**src/rtl/debug_uart_pkg.sv**
```systemverilog
// Shared types, ASCII constants and the nibble-to-ASCII helper for the debug UART.
package debug_uart_pkg;

  typedef enum logic {IDLE, SEND} tx_state_t;

  localparam logic [7:0] ASCII_CR = 8'h0D;
  localparam logic [7:0] ASCII_LF = 8'h0A;
  localparam logic [2:0] LAST_CHAR = 3'd5;

  // 0-9 -> '0'..'9', A-F -> 'A'..'F' (uppercase only).
  function automatic logic [7:0] hex_ascii(input logic [3:0] nib);
    if (nib < 4'd10) return 8'h30 + {4'h0, nib};
    else             return 8'h37 + {4'h0, nib};
  endfunction

endpackage

```
**src/rtl/debug_hex_uart_tx_byte.sv**
```systemverilog
// 8N1 byte serializer: owns the baud and bit counters and drives a registered txp.
module uart_tx_byte #(
  parameter int BAUD_DIV = 234
) (
  input  logic       clk,
  input  logic       reset,
  input  logic       start,
  input  logic [7:0] data,
  output logic       txp,
  output logic       done
);

  localparam int W = (BAUD_DIV > 1) ? $clog2(BAUD_DIV) : 1;
  localparam logic [W-1:0] BAUD_LAST = W'(BAUD_DIV - 1);
  localparam logic [3:0]   STOP_BIT  = 4'd9;

  generate
    if (BAUD_DIV < 2) begin : g_bad_baud
      $error("uart_tx_byte: BAUD_DIV must be at least 2");
    end
  endgenerate

  logic         active;
  logic [W-1:0] baud_cnt;
  logic [3:0]   bit_cnt;
  logic [8:0]   frame;   // remaining data bits with the stop bit shifted in behind them

  logic bit_end;
  assign bit_end = active && (baud_cnt == BAUD_LAST);
  assign done    = bit_end && (bit_cnt == STOP_BIT);

  // NOTE: sequential state uses non-blocking assignments so every flop samples pre-edge values.
  always_ff @(posedge clk or posedge reset) begin
    if (reset) begin
      active   <= 1'b0;
      baud_cnt <= '0;
      bit_cnt  <= '0;
      frame    <= '0;
      txp      <= 1'b1;
    end else if (start) begin
      // A new byte may start on the same edge that ends the previous stop bit.
      active   <= 1'b1;
      baud_cnt <= '0;
      bit_cnt  <= '0;
      frame    <= {1'b1, data};
      txp      <= 1'b0;
    end else if (active) begin
      if (bit_end) begin
        baud_cnt <= '0;
        if (bit_cnt == STOP_BIT) begin
          active <= 1'b0;
          txp    <= 1'b1;
        end else begin
          bit_cnt <= bit_cnt + 4'd1;
          txp     <= frame[0];
          frame   <= {1'b1, frame[8:1]};
        end
      end else begin
        baud_cnt <= baud_cnt + W'(1);
      end
    end
  end

endmodule

```
**src/rtl/debug_hex_uart_tx.sv**
```systemverilog
// Prints a 16-bit debug word as four uppercase hex digits plus CR LF over 8N1 serial.
module debug_hex_uart_tx
  import debug_uart_pkg::*;
#(
  parameter int CLK_HZ = 27_000_000,
  parameter int BAUD   = 115_200
) (
  input  logic        clk,
  input  logic        reset,
  input  logic        in_valid,
  input  logic [15:0] in_data,
  output logic        in_ready,
  output logic        busy,
  output logic        txp
);

  localparam int BAUD_DIV = (CLK_HZ + BAUD / 2) / BAUD;

  tx_state_t   state;
  logic [15:0] hold;
  logic [2:0]  char_idx;

  logic        accept;
  logic        byte_done;
  logic        byte_start;
  logic [7:0]  byte_data;

  function automatic logic [7:0] char_of(input logic [2:0] idx, input logic [15:0] word);
    case (idx)
      3'd0:    return hex_ascii(word[15:12]);
      3'd1:    return hex_ascii(word[11:8]);
      3'd2:    return hex_ascii(word[7:4]);
      3'd3:    return hex_ascii(word[3:0]);
      3'd4:    return ASCII_CR;
      default: return ASCII_LF;
    endcase
  endfunction

  assign in_ready = (state == IDLE);
  assign busy     = (state == SEND);
  assign accept   = in_ready && in_valid;

  // Char 0 is taken straight from in_data so its start bit lands in the cycle after accept.
  always_comb begin
    byte_start = 1'b0;
    byte_data  = char_of(char_idx + 3'd1, hold);
    if (accept) begin
      byte_start = 1'b1;
      byte_data  = char_of(3'd0, in_data);
    end else if (busy && byte_done && (char_idx != LAST_CHAR)) begin
      byte_start = 1'b1;
    end
  end

  always_ff @(posedge clk or posedge reset) begin
    if (reset) begin
      state    <= IDLE;
      hold     <= '0;
      char_idx <= '0;
    end else if (accept) begin
      state    <= SEND;
      hold     <= in_data;
      char_idx <= '0;
    end else if (busy && byte_done) begin
      if (char_idx == LAST_CHAR) begin
        state    <= IDLE;
        char_idx <= '0;
      end else begin
        char_idx <= char_idx + 3'd1;
      end
    end
  end

  uart_tx_byte #(.BAUD_DIV(BAUD_DIV)) u_byte (
    .clk   (clk),
    .reset (reset),
    .start (byte_start),
    .data  (byte_data),
    .txp   (txp),
    .done  (byte_done)
  );

endmodule

```
**config.mk**
```make
export PLATFORM = asap7
export DESIGN_NAME = debug_hex_uart_tx
export DESIGN_NICKNAME = d
export VERILOG_FILES = /design/src/rtl/debug_uart_pkg.sv /design/src/rtl/debug_hex_uart_tx_byte.sv /design/src/rtl/debug_hex_uart_tx.sv
export SDC_FILE = /design/constraint.sdc
export NUM_CORES = 1
export LEC_CHECK = 0
export ABC_AREA = 1
export BUFFER_PORTS_ARGS = -buffer_cell BUFx2_ASAP7_75t_R
export CORE_MARGIN = 1
export CORE_UTILIZATION = 60
export CORNER = TC
export CTS_CLUSTER_SIZE = 40
export DETAILED_ROUTE_END_ITERATION = 8
export PLACE_DENSITY = 0.85
export SYNTH_ARGS = -nofsm -noshare
export SYNTH_HDL_FRONTEND = slang
export SYNTH_HIERARCHICAL = 1
export SYNTH_MINIMUM_KEEP_SIZE = 0
export SYNTH_SLANG_ARGS = --single-unit
```
**constraint.sdc**
```tcl
# times in ps, capacitances in fF
create_clock -name clk -period 400 [get_ports clk]
set_input_delay 40 -clock clk [delete_from_list [all_inputs] [get_ports clk]]
set_output_delay 40 -clock clk [all_outputs]
set_load 0.5 [all_outputs]
```
==> flow_summary.ini, run 1 <==
[outcome]
status = finished clean

[sta]
setup_failing_eps_final = 0
hold_slack_ps = 6.00
finalCritPeriodShare_pct = 95.6
finalCriticalPeriod_ps = 383
slew_violations = 0
max-slew-margin-rel_pct = 49.2
layout_setup_ws_ps = 17.4
worst-slew-pin-transition_ps = 163
tns_ps = 0
final_hold_viol_count = 0
finalClockSkew_ps = 5.72
max_freq_ghz = 2.61
unrepaired_setup_endpoints_after_global_routing = no

[clock_tree]
cts_made_buffers = 5
max-clock-path-buffers = 2
cts_tree = built
cts_repair_resize_count = 0
ctsHtreeMaxLevel = 2
number_of_clock_sinks = 43
clk_root_buffer_cell = BUFx2
clk_latency_ps = 57
clk_transition_reported_paths_ps = 42

[floorplanning]
initial_core_util_pct = 61.3
fp.coreArea_um2 = 75.6
fp.dieW_um = 10.8
fp_rows = 32
floorplan.die.height_um = 10.8
top_level_ports = 22
die_area_um2 = 116

[place]
place.detailed.instances = 478
gpl.final_weighted_congestion = 0.607
place_worst_setup_slack_ps = 15.2
dp.final_hpwl_um = 593
port_buffers = 21

[drt]
drt-pass1-iter-count = 3
drt.antenna.violating_nets = 0
routedLengthm2_um = 262
totalWireLength_um = 771
drc = 0
m3RoutedLength_um = 414
routed-wl-m4_um = 79
detailroute.via_count = 3142
route.detailed.wl_per_inst_um = 1.56
avgViaCountPerCell = 6.35
drt_iter0_markers = 50

[critical_path]
crit_path_max_fanout = 24
worst_setup_path_start_kind = register
crit_arrival_ps = 422
r2r_cells = 10
crit-reg2reg-capture = u_byte/frame[3]
worst-setup-path-type = register to register
rr_startpoint = u_byte/baud_cnt[5]
critPathRequiredTime_ps = 440
critical_path.endpoint_type = register
crit_start = u_byte/baud_cnt[5]
reg2reg_slack_ps = 17
crit_path_end = u_byte/frame[3]

[yosys]
post_synth_and_or_nand_nor_area_fraction_pct = 34.6
synth_comb_area_leader = simple AND/OR/NAND/NOR gates
syn-mean-instance-area_um2 = 0.131
synth_compound_gate_area_share_pct = 20.0
synth_adder_area_share_pct = 0
synth_seq_cells = 43
fraction_of_post_synthesis_cell_area_in_the_top_cell_type_by_area_pct = 35.2
ys_warn_count = 33
synthTopCellsByArea = DFFASRHQNx1 35%, AO21x1 7.7%, NOR2x1 7.4%
netlist.top_cell.by_area = DFFASRHQNx1
parity_gate_share_of_the_synthesized_area_counting_xor_and_xnor_cells_pct = 0.692
commonest_cells_post_synth = 43 x DFFASRHQNx1, 41 x AO21x1, 39 x INVx1, 39 x NOR2x1, 38 x NAND2x1
synth_ff_type = DFFASRHQNx1
most_frequent_cell_after_synthesis = DFFASRHQNx1
synth_sequential_area_ratio_pct = 35.2
syn_inst = 354
synth_async_sr_flop_share_pct = 100
mappedNetlistArea_um2 = 46.4
yosysUniqueCellTypes = 34

[power_and_ir_drop]
vdd_ir_drop_max_mv = 3.19
power.static_leakage_nw = 37.3
p_per_area_mw_per_mm2 = 12700

[global_route]
grt_overflow_total = 0
track_usage_pct = 8.65
vias_in_the_first_global_route = 2991
grt_max_degree = 26
grt_first_pass_wirelength_mm = 1.29

[cells_and_area]
post_layout_nonfiller_instances = 495
synthToLayoutAreaGrowth_pct = 12.7
post_route_cells_drive_above_1_share_pct = 23.4
number_of_nets_in_the_finished_design = 449
antenna-diode-count = 0
layout.filler_cells = 396

[hold_path]
timing.hold.worst.class = primary input to register

[job]
max_cap_violations = 0
[cell families after synthesis]
group | after synthesis
compound gates | 91
buf+inv | 66
xor+xnor | 2
other cells | 3
simple gates | 149
flops | 43
[sequential cells by signal, summed over array words and instances (netlist names)]
register,flops
char_idx,3
hold,16
u_byte/active,1
u_byte/baud_cnt,8
u_byte/frame,9
u_byte/bit_cnt,4
busy,1
u_byte/txp,1
[final cells by class]
class | count | area (um2) | area share, %
repair buffers | 43 | 3.44 | 6.59
clock inverters | 3 | 0.233 | 0.447
inverters | 51 | 2.51 | 4.80
well taps | 64 | 1.87 | 3.57
clock buffers | 5 | 0.365 | 0.698
tie cells | 44 | 1.92 | 3.68
flip-flops and latches | 43 | 16.3 | 31.2
multi-input cells | 242 | 25.6 | 49.0
[per-stage QoR]
step           cell area, um2  util (%)  total power [mW]
6_report                 52.2      69.1             0.662
3_5_place_dp             50.9      67.4             0.597
3_3_place_gp             50.9      67.4             0.591
5_1_grt                  52.2      69.1             0.688
4_1_cts                  51.9      68.7             0.656
2_1_floorplan            48.1         -             0.559
[per-layer routing]
layer  GRT usage, %  up-vias  part of all wire (%)
M1                -     1252                     -
M2             19.2     1705                    34
M3             18.4      171                    54
M4             2.28       14                    10
M5             2.07        0                   1.8
M6                0        0                     0
M7                0        -                     0
[cells in the final DEF (no fill, tap or decap), types with 8 or more instances in the layout]
cell	Yosys	layout
DFFASRHQNx1	43	43
TIEHIx1	2	43
AO21x1	41	41
INVx1	39	39
NOR2x1	39	39
NAND2x1	38	38
BUFx2	4	31
AND3x1	21	21
OAI21x1	21	21
NAND3x1	17	17
BUFx3	2	16
NAND2x2	9	9
INVx2	9	9
AOI21x1	9	9
OA21x2	8	8
[worst max-delay path, cell delays in order (launching register included)]
cell and delay, ps:
DFFASRHQNx1 84, NOR2x2 28, NAND3x1 31, NOR2x1 20
AND2x2 28, AO21x1 33, INVx2 21, OAI21x1 27
BUFx6f 37, AO21x2 37, NAND2x2 11
[worst min path at each step]
stage / from / endpoint / slack (ps) / cells after the start
floorplan: in_data[2] / hold[2] / 48 / 1
global placement: reset / u_byte/txp / 50 / 2
detailed placement: reset / u_byte/txp / 49 / 2
CTS: in_data[11] / hold[11] / 5 / 3
global route: in_data[10] / hold[10] / 3 / 3
finish: in_data[4] / hold[4] / 6 / 3
[where the power goes]
part | total, mW | switching (mW) | internal (mW)
Clock | 0.0609 | 0.0448 | 0.0162
Combinational | 0.353 | 0.194 | 0.159
Sequential | 0.248 | 0.0559 | 0.192
Total | 0.662 | 0.295 | 0.368
[repair_timing]
item | in CTS | in global routing
endpoints found under the setup margin | 0 | 13
setup buffers | 0 | 4
hold endpoints to repair | 4 | 0
hold buffers | 5 | 0
No activity file was read; power rests on OpenSTA's default activity.
==> run 2, diff against run 1 <==
--- a/config.mk
+++ b/config.mk
@@ -8,11 +8,11 @@
 export ABC_AREA = 1
 export BUFFER_PORTS_ARGS = -buffer_cell BUFx2_ASAP7_75t_R
 export CORE_MARGIN = 1
-export CORE_UTILIZATION = 60
+export CORE_UTILIZATION = 61
 export CORNER = TC
 export CTS_CLUSTER_SIZE = 40
 export DETAILED_ROUTE_END_ITERATION = 8
-export PLACE_DENSITY = 0.85
+export PLACE_DENSITY = 0.86
 export SYNTH_ARGS = -nofsm -noshare
 export SYNTH_HDL_FRONTEND = slang
 export SYNTH_HIERARCHICAL = 1
==> flow_summary.ini, run 2 (synthesized netlist as in run 1, its figures left out) <==
[global_route]
grt.m3_usage_pct = 19.3
grt_max_degree = 26
grt_util_m4_pct = 2.34
grtUsagem2_pct = 19.9
grt_overflow_total = 0
vias_in_the_first_global_route = 2992
track_usage_pct = 8.98
grt_first_pass_wirelength_mm = 1.31
top_usage_layer = M2

[clock_tree]
cts_made_buffers = 5
cts_tree = built
number_of_clock_sinks = 43
ctsHtreeMaxLevel = 2
max-clock-path-buffers = 2
clk_transition_reported_paths_ps = 45
clk_root_buffer_cell = BUFx2
clk_latency_ps = 58

[floorplanning]
fp.dieW_um = 10.7
floorplan.die.height_um = 10.7
fp.coreArea_um2 = 72.3
top_level_ports = 22
die_area_um2 = 115
initial_core_util_pct = 64.1
fp_rows = 31

[drt]
drt_iter0_markers = 66
drt-pass1-iter-count = 3
route.detailed.wl_per_inst_um = 1.59
drc = 0
drt.antenna.violating_nets = 0
totalWireLength_um = 790
avgViaCountPerCell = 6.46
detailroute.via_count = 3211

[sta]
setup_failing_eps_final = 0
layout_setup_ws_ps = 12.3
finalCritPeriodShare_pct = 96.9
worst-slew-pin-transition_ps = 169
finalCriticalPeriod_ps = 388
max-slew-margin-rel_pct = 47.3
slew_violations = 0
finalClockSkew_ps = 7.24
final_hold_viol_count = 0
max_freq_ghz = 2.58
hold_slack_ps = 3.78

[critical_path]
critical-path-max-stage-delay_ps = 79
crit_arrival_ps = 427
crit_path_max_fanout = 18
crit_path_frequent_cell = NOR2x1
crit_chain = NAND2x1 > NOR2x1 > NAND3x1 > NOR2x1 > AND2x2 > AO21x1 > INVx2 > OAI21x1 > BUFx4f > AO21x2 > NAND2x2
worst-setup-path-type = register to register
crit_path_top_delay_cell = DFFASRHQNx1
critical_path_cell_count = 11
path_delay_family = simple AND/OR/NAND/NOR gates
r2r_cells = 11
critPathRequiredTime_ps = 440
worst_setup_path_start_kind = register
crit_buf_inv = 2
critical_path.endpoint_type = register

[hold_path]
timing.hold.worst.class = primary input to register
hold_path_depth = 3

[cells_and_area]
largest_register_ffs = 16
layout.cells.most_common_list = 43 x DFFASRHQNx1, 43 x TIEHIx1, 41 x AO21x1
top_regs = hold: 16 flops, u_byte/frame: 9 flops, u_byte/baud_cnt: 8 flops
design_area_um2 = 52.7
post_route_cells_drive_above_1_share_pct = 24.4
registers.top_by_ff_count = hold
synthToLayoutAreaGrowth_pct = 13.7
layout.filler_cells = 355
number_of_nets_in_the_finished_design = 453
antenna-diode-count = 0

[place]
gpl.final_weighted_congestion = 0.569
place_worst_setup_slack_ps = 9.88
port_buffers = 21
dp.final_hpwl_um = 616
placement.cell_area_um2 = 50.7

[job]
max_cap_violations = 0

[outcome]
status = finished clean

[power_and_ir_drop]
p_per_area_mw_per_mm2 = 13000
power.static_leakage_nw = 37.9
vdd_ir_drop_max_mv = 2.79
==> run 2: cell type report <==
type | instances | area [um2] | area share, %
multi-input combinational | 242 | 25.7 | 48.7
tie | 44 | 1.92 | 3.65
clock inverter | 2 | 0.175 | 0.332
inverter | 51 | 2.51 | 4.76
tap | 62 | 1.81 | 3.43
sequential | 43 | 16.3 | 30.9
clock buffer | 6 | 0.569 | 1.08
timing repair buffer | 47 | 3.76 | 7.14
==> run 2: layer usage <==
metal / wire [um] / vias to the layer above
M1: - / 1261
M2: 279 / 1757
M3: 413 / 181
M4: 82 / 12
M5: 14 / 0
M6: 0 / 0
M7: 0 / -
==> run 2: path summary, 6_finish.rpt <==
kind                               startpoint                  to  slack [ps]
max                        u_byte/baud_cnt[1]     u_byte/frame[2]          12
min                                in_data[6]             hold[6]           4
max reg2reg                u_byte/baud_cnt[1]     u_byte/frame[2]          12
min reg2reg                   u_byte/frame[8]     u_byte/frame[8]          56
max in group asynchronous               reset  u_byte/baud_cnt[3]         321
min in group asynchronous               reset          u_byte/txp          15
==> run 2: where the power goes <==
group          switching [mW]  internal [mW]
Combinational           0.198          0.167
Clock                  0.0445         0.0259
Sequential             0.0558          0.192
Total                   0.298          0.385
==> run 2: worst min-delay path, stage by stage <==
cell and delay [ps]:
BUFx2 15, AND3x1 14, AO21x1 17
==> run 2: through the flow <==
stage,setup TNS [ps],std cells,total power [mW],utilization (%)
CTS,0,488,0.662,71.7
global placement,0,475,0.586,70.1
global route,-1.20,497,0.709,72.9
detailed placement,0,475,0.593,70.1
floorplan,0,395,0.559,-
finish,0,497,0.684,72.9
==> run 2: what timing repair did <==
action,CTS,global route
gates resized for setup,0,2
setup buffers,0,9
setup endpoints to repair,0,12
hold buffers,5,0
endpoints found under the hold margin,4,0
==> run 3, diff against run 2 <==
==> constraint.sdc (replaced) <==
# times in ps, capacitances in fF
create_clock -name clk -period 400 [get_ports clk]
set_input_delay 80 -clock clk [delete_from_list [all_inputs] [get_ports clk]]
set_output_delay 80 -clock clk [all_outputs]
set_load 0.5 [all_outputs]
==> flow_summary.ini, run 3 (synthesized netlist as in run 1, its figures left out) <==
[hold_path]
hold_path_depth = 2
hold_start = in_data[2]
timing.hold.worst.class = primary input to register
hold_worst_path_end = hold[2]

[critical_path]
crit_start = u_byte/active
critPathRequiredTime_ps = 441
crit-reg2reg-capture = u_byte/baud_cnt[7]
reg2reg_slack_ps = 15
crit_chain = NOR3x1 > NAND3x1 > NOR2x1 > AND2x2 > AO21x1 > INVx3 > NAND2x2 > INVx2 > NOR2x1 > NAND2x1 > OAI21x1 > AOI21x1
crit_path_max_fanout = 8
rr_startpoint = u_byte/active
critical-path-max-stage-delay_ps = 84
r2r_cells = 12
worst-setup-path-type = register to register
crit_path_frequent_cell = NOR2x1
critical_path.endpoint_type = register
worst_setup_path_start_kind = register
crit_arrival_ps = 426
crit_path_top_delay_cell = DFFASRHQNx1

[cells_and_area]
synthToLayoutAreaGrowth_pct = 12.8
layout.filler_cells = 379
registers.top_by_ff_count = hold
post_route_cells_drive_above_1_share_pct = 23.5
finish.utilization_pct = 72.3
layout.cells.most_common_list = 43 x DFFASRHQNx1, 43 x TIEHIx1, 41 x AO21x1
largest_register_ffs = 16
antenna-diode-count = 0
number_of_nets_in_the_finished_design = 448
top_regs = hold: 16 flops, u_byte/frame: 9 flops, u_byte/baud_cnt: 8 flops

[sta]
unrepaired_setup_endpoints_after_global_routing = no
final_hold_viol_count = 0
setup_failing_eps_final = 0
tns_ps = 0
max_freq_ghz = 2.60
hold_slack_ps = 32.6
worst-slew-pin-transition_ps = 171
finalCritPeriodShare_pct = 96.3
finalClockSkew_ps = 6.83
slew_violations = 0
max-slew-margin-rel_pct = 46.6
finalCriticalPeriod_ps = 385

[power_and_ir_drop]
intPower_uw = 376
power_frac_clock_pct = 9.5
vdd_ir_drop_max_mv = 2.73
power_switching_share_pct = 44.2
part_of_the_total_power_dissipated_in_combinational_logic_pct = 53.8
power.static_leakage_nw = 37.6
power.switching_uw = 298
sequential_share_of_power_pct = 36.7
p_per_area_mw_per_mm2 = 12900

[drt]
routedLengthm2_um = 275
detailroute.via_count = 3133
totalWireLength_um = 763
drt.antenna.violating_nets = 0
drt_iter0_markers = 99
route.detailed.wl_per_inst_um = 1.55
m3RoutedLength_um = 402
drt-pass1-iter-count = 4
drc = 0
routed-wl-m4_um = 72
avgViaCountPerCell = 6.37

[clock_tree]
max-clock-path-buffers = 2
clk_latency_ps = 58
clk_transition_reported_paths_ps = 46
number_of_clock_sinks = 43
cts_hold_buf = 0
ctsHtreeMaxLevel = 2
cts_tree = built
clk_root_buffer_cell = BUFx2
cts_made_buffers = 5

[floorplanning]
initial_core_util_pct = 64.1
fp.dieW_um = 10.7
fp.coreArea_um2 = 72.3
top_level_ports = 22
fp_rows = 31
floorplan.die.height_um = 10.7
die_area_um2 = 115

[global_route]
grt_first_pass_wirelength_mm = 1.30
grt_max_degree = 26
vias_in_the_first_global_route = 2927
track_usage_pct = 8.74
grt_overflow_total = 0

[place]
port_buffers = 21
dp.final_hpwl_um = 596
gpl.final_weighted_congestion = 0.568

[outcome]
status = finished clean

[job]
max_cap_violations = 0
-- run 3: cell types whose count changed in the layout (fill, tap and decap cells not counted), sizes merged --
| cell | change |
|---|---|
| BUF | -6 |
| INV | +1 |
-- run 3: area by class of cell --
class                   count  area, um2  area share, %
multi-input cells         242       25.7           49.1
flip-flops and latches     43       16.3           31.2
repair buffers             42       3.43           6.55
inverters                  51       2.52           4.82
tie cells                  44       1.92           3.68
well taps                  62       1.81           3.46
clock buffers               5      0.365          0.697
clock inverters             3      0.292          0.558
-- run 3: how the worst max path moves through the flow --
| stage | end | slack (ps) | depth (start not counted) |
|---|---|---|---|
| global route | u_byte/baud_cnt[7] | 2 | 12 |
| CTS | u_byte/baud_cnt[7] | 5 | 13 |
| global placement | u_byte/baud_cnt[7] | 19 | 13 |
| finish | u_byte/baud_cnt[7] | 15 | 12 |
| detailed placement | u_byte/baud_cnt[7] | 7 | 13 |
| floorplan | u_byte/txp | 22 | 12 |
-- run 3: power by group through the flow --
stage / Combinational (mW) / Sequential [mW] / Clock, mW
finish: 0.362 / 0.247 / 0.0641
global route: 0.382 / 0.251 / 0.0682
floorplan: 0.310 / 0.248 / 0
global placement: 0.333 / 0.254 / 0
detailed placement: 0.337 / 0.256 / 0
CTS: 0.339 / 0.251 / 0.0655
-- run 3: critical path: cells and delay by family (launching register included) --
family | cells | cell delay (ps)
buffers and inverters | 2 | 41
AND/OR/NAND/NOR | 7 | 177
AO/OA/AOI/OAI | 3 | 64
flip-flops | 1 | 84
-- run 3: repair_timing --
| item | CTS | global route |
|---|---|---|
| setup buffers | 0 | 9 |
| gates resized for setup | 0 | 2 |
| setup endpoints to repair | 0 | 12 |
-- run 3: metrics by stage --
stage / power (mW) / area (um2) / cells / setup slack, ps
CTS: 0.655 / 51.4 / 483 / 5.39
detailed placement: 0.593 / 50.8 / 475 / 7.45
floorplan: 0.559 / 48.1 / 395 / 22.0
finish: 0.674 / 52.3 / 492 / 14.7
global placement: 0.587 / 50.8 / 475 / 19.4
global route: 0.701 / 52.3 / 492 / 1.94
-- run 3: per-layer routing --
layer	part of all wire [%]	GRT usage, %	vias to the layer above
M1	-	-	1250
M2	36	19.2	1716
M3	53	18.9	154
M4	9.4	2.45	13
M5	1.6	1.76	0
M6	0	0	0
M7	0	0	-
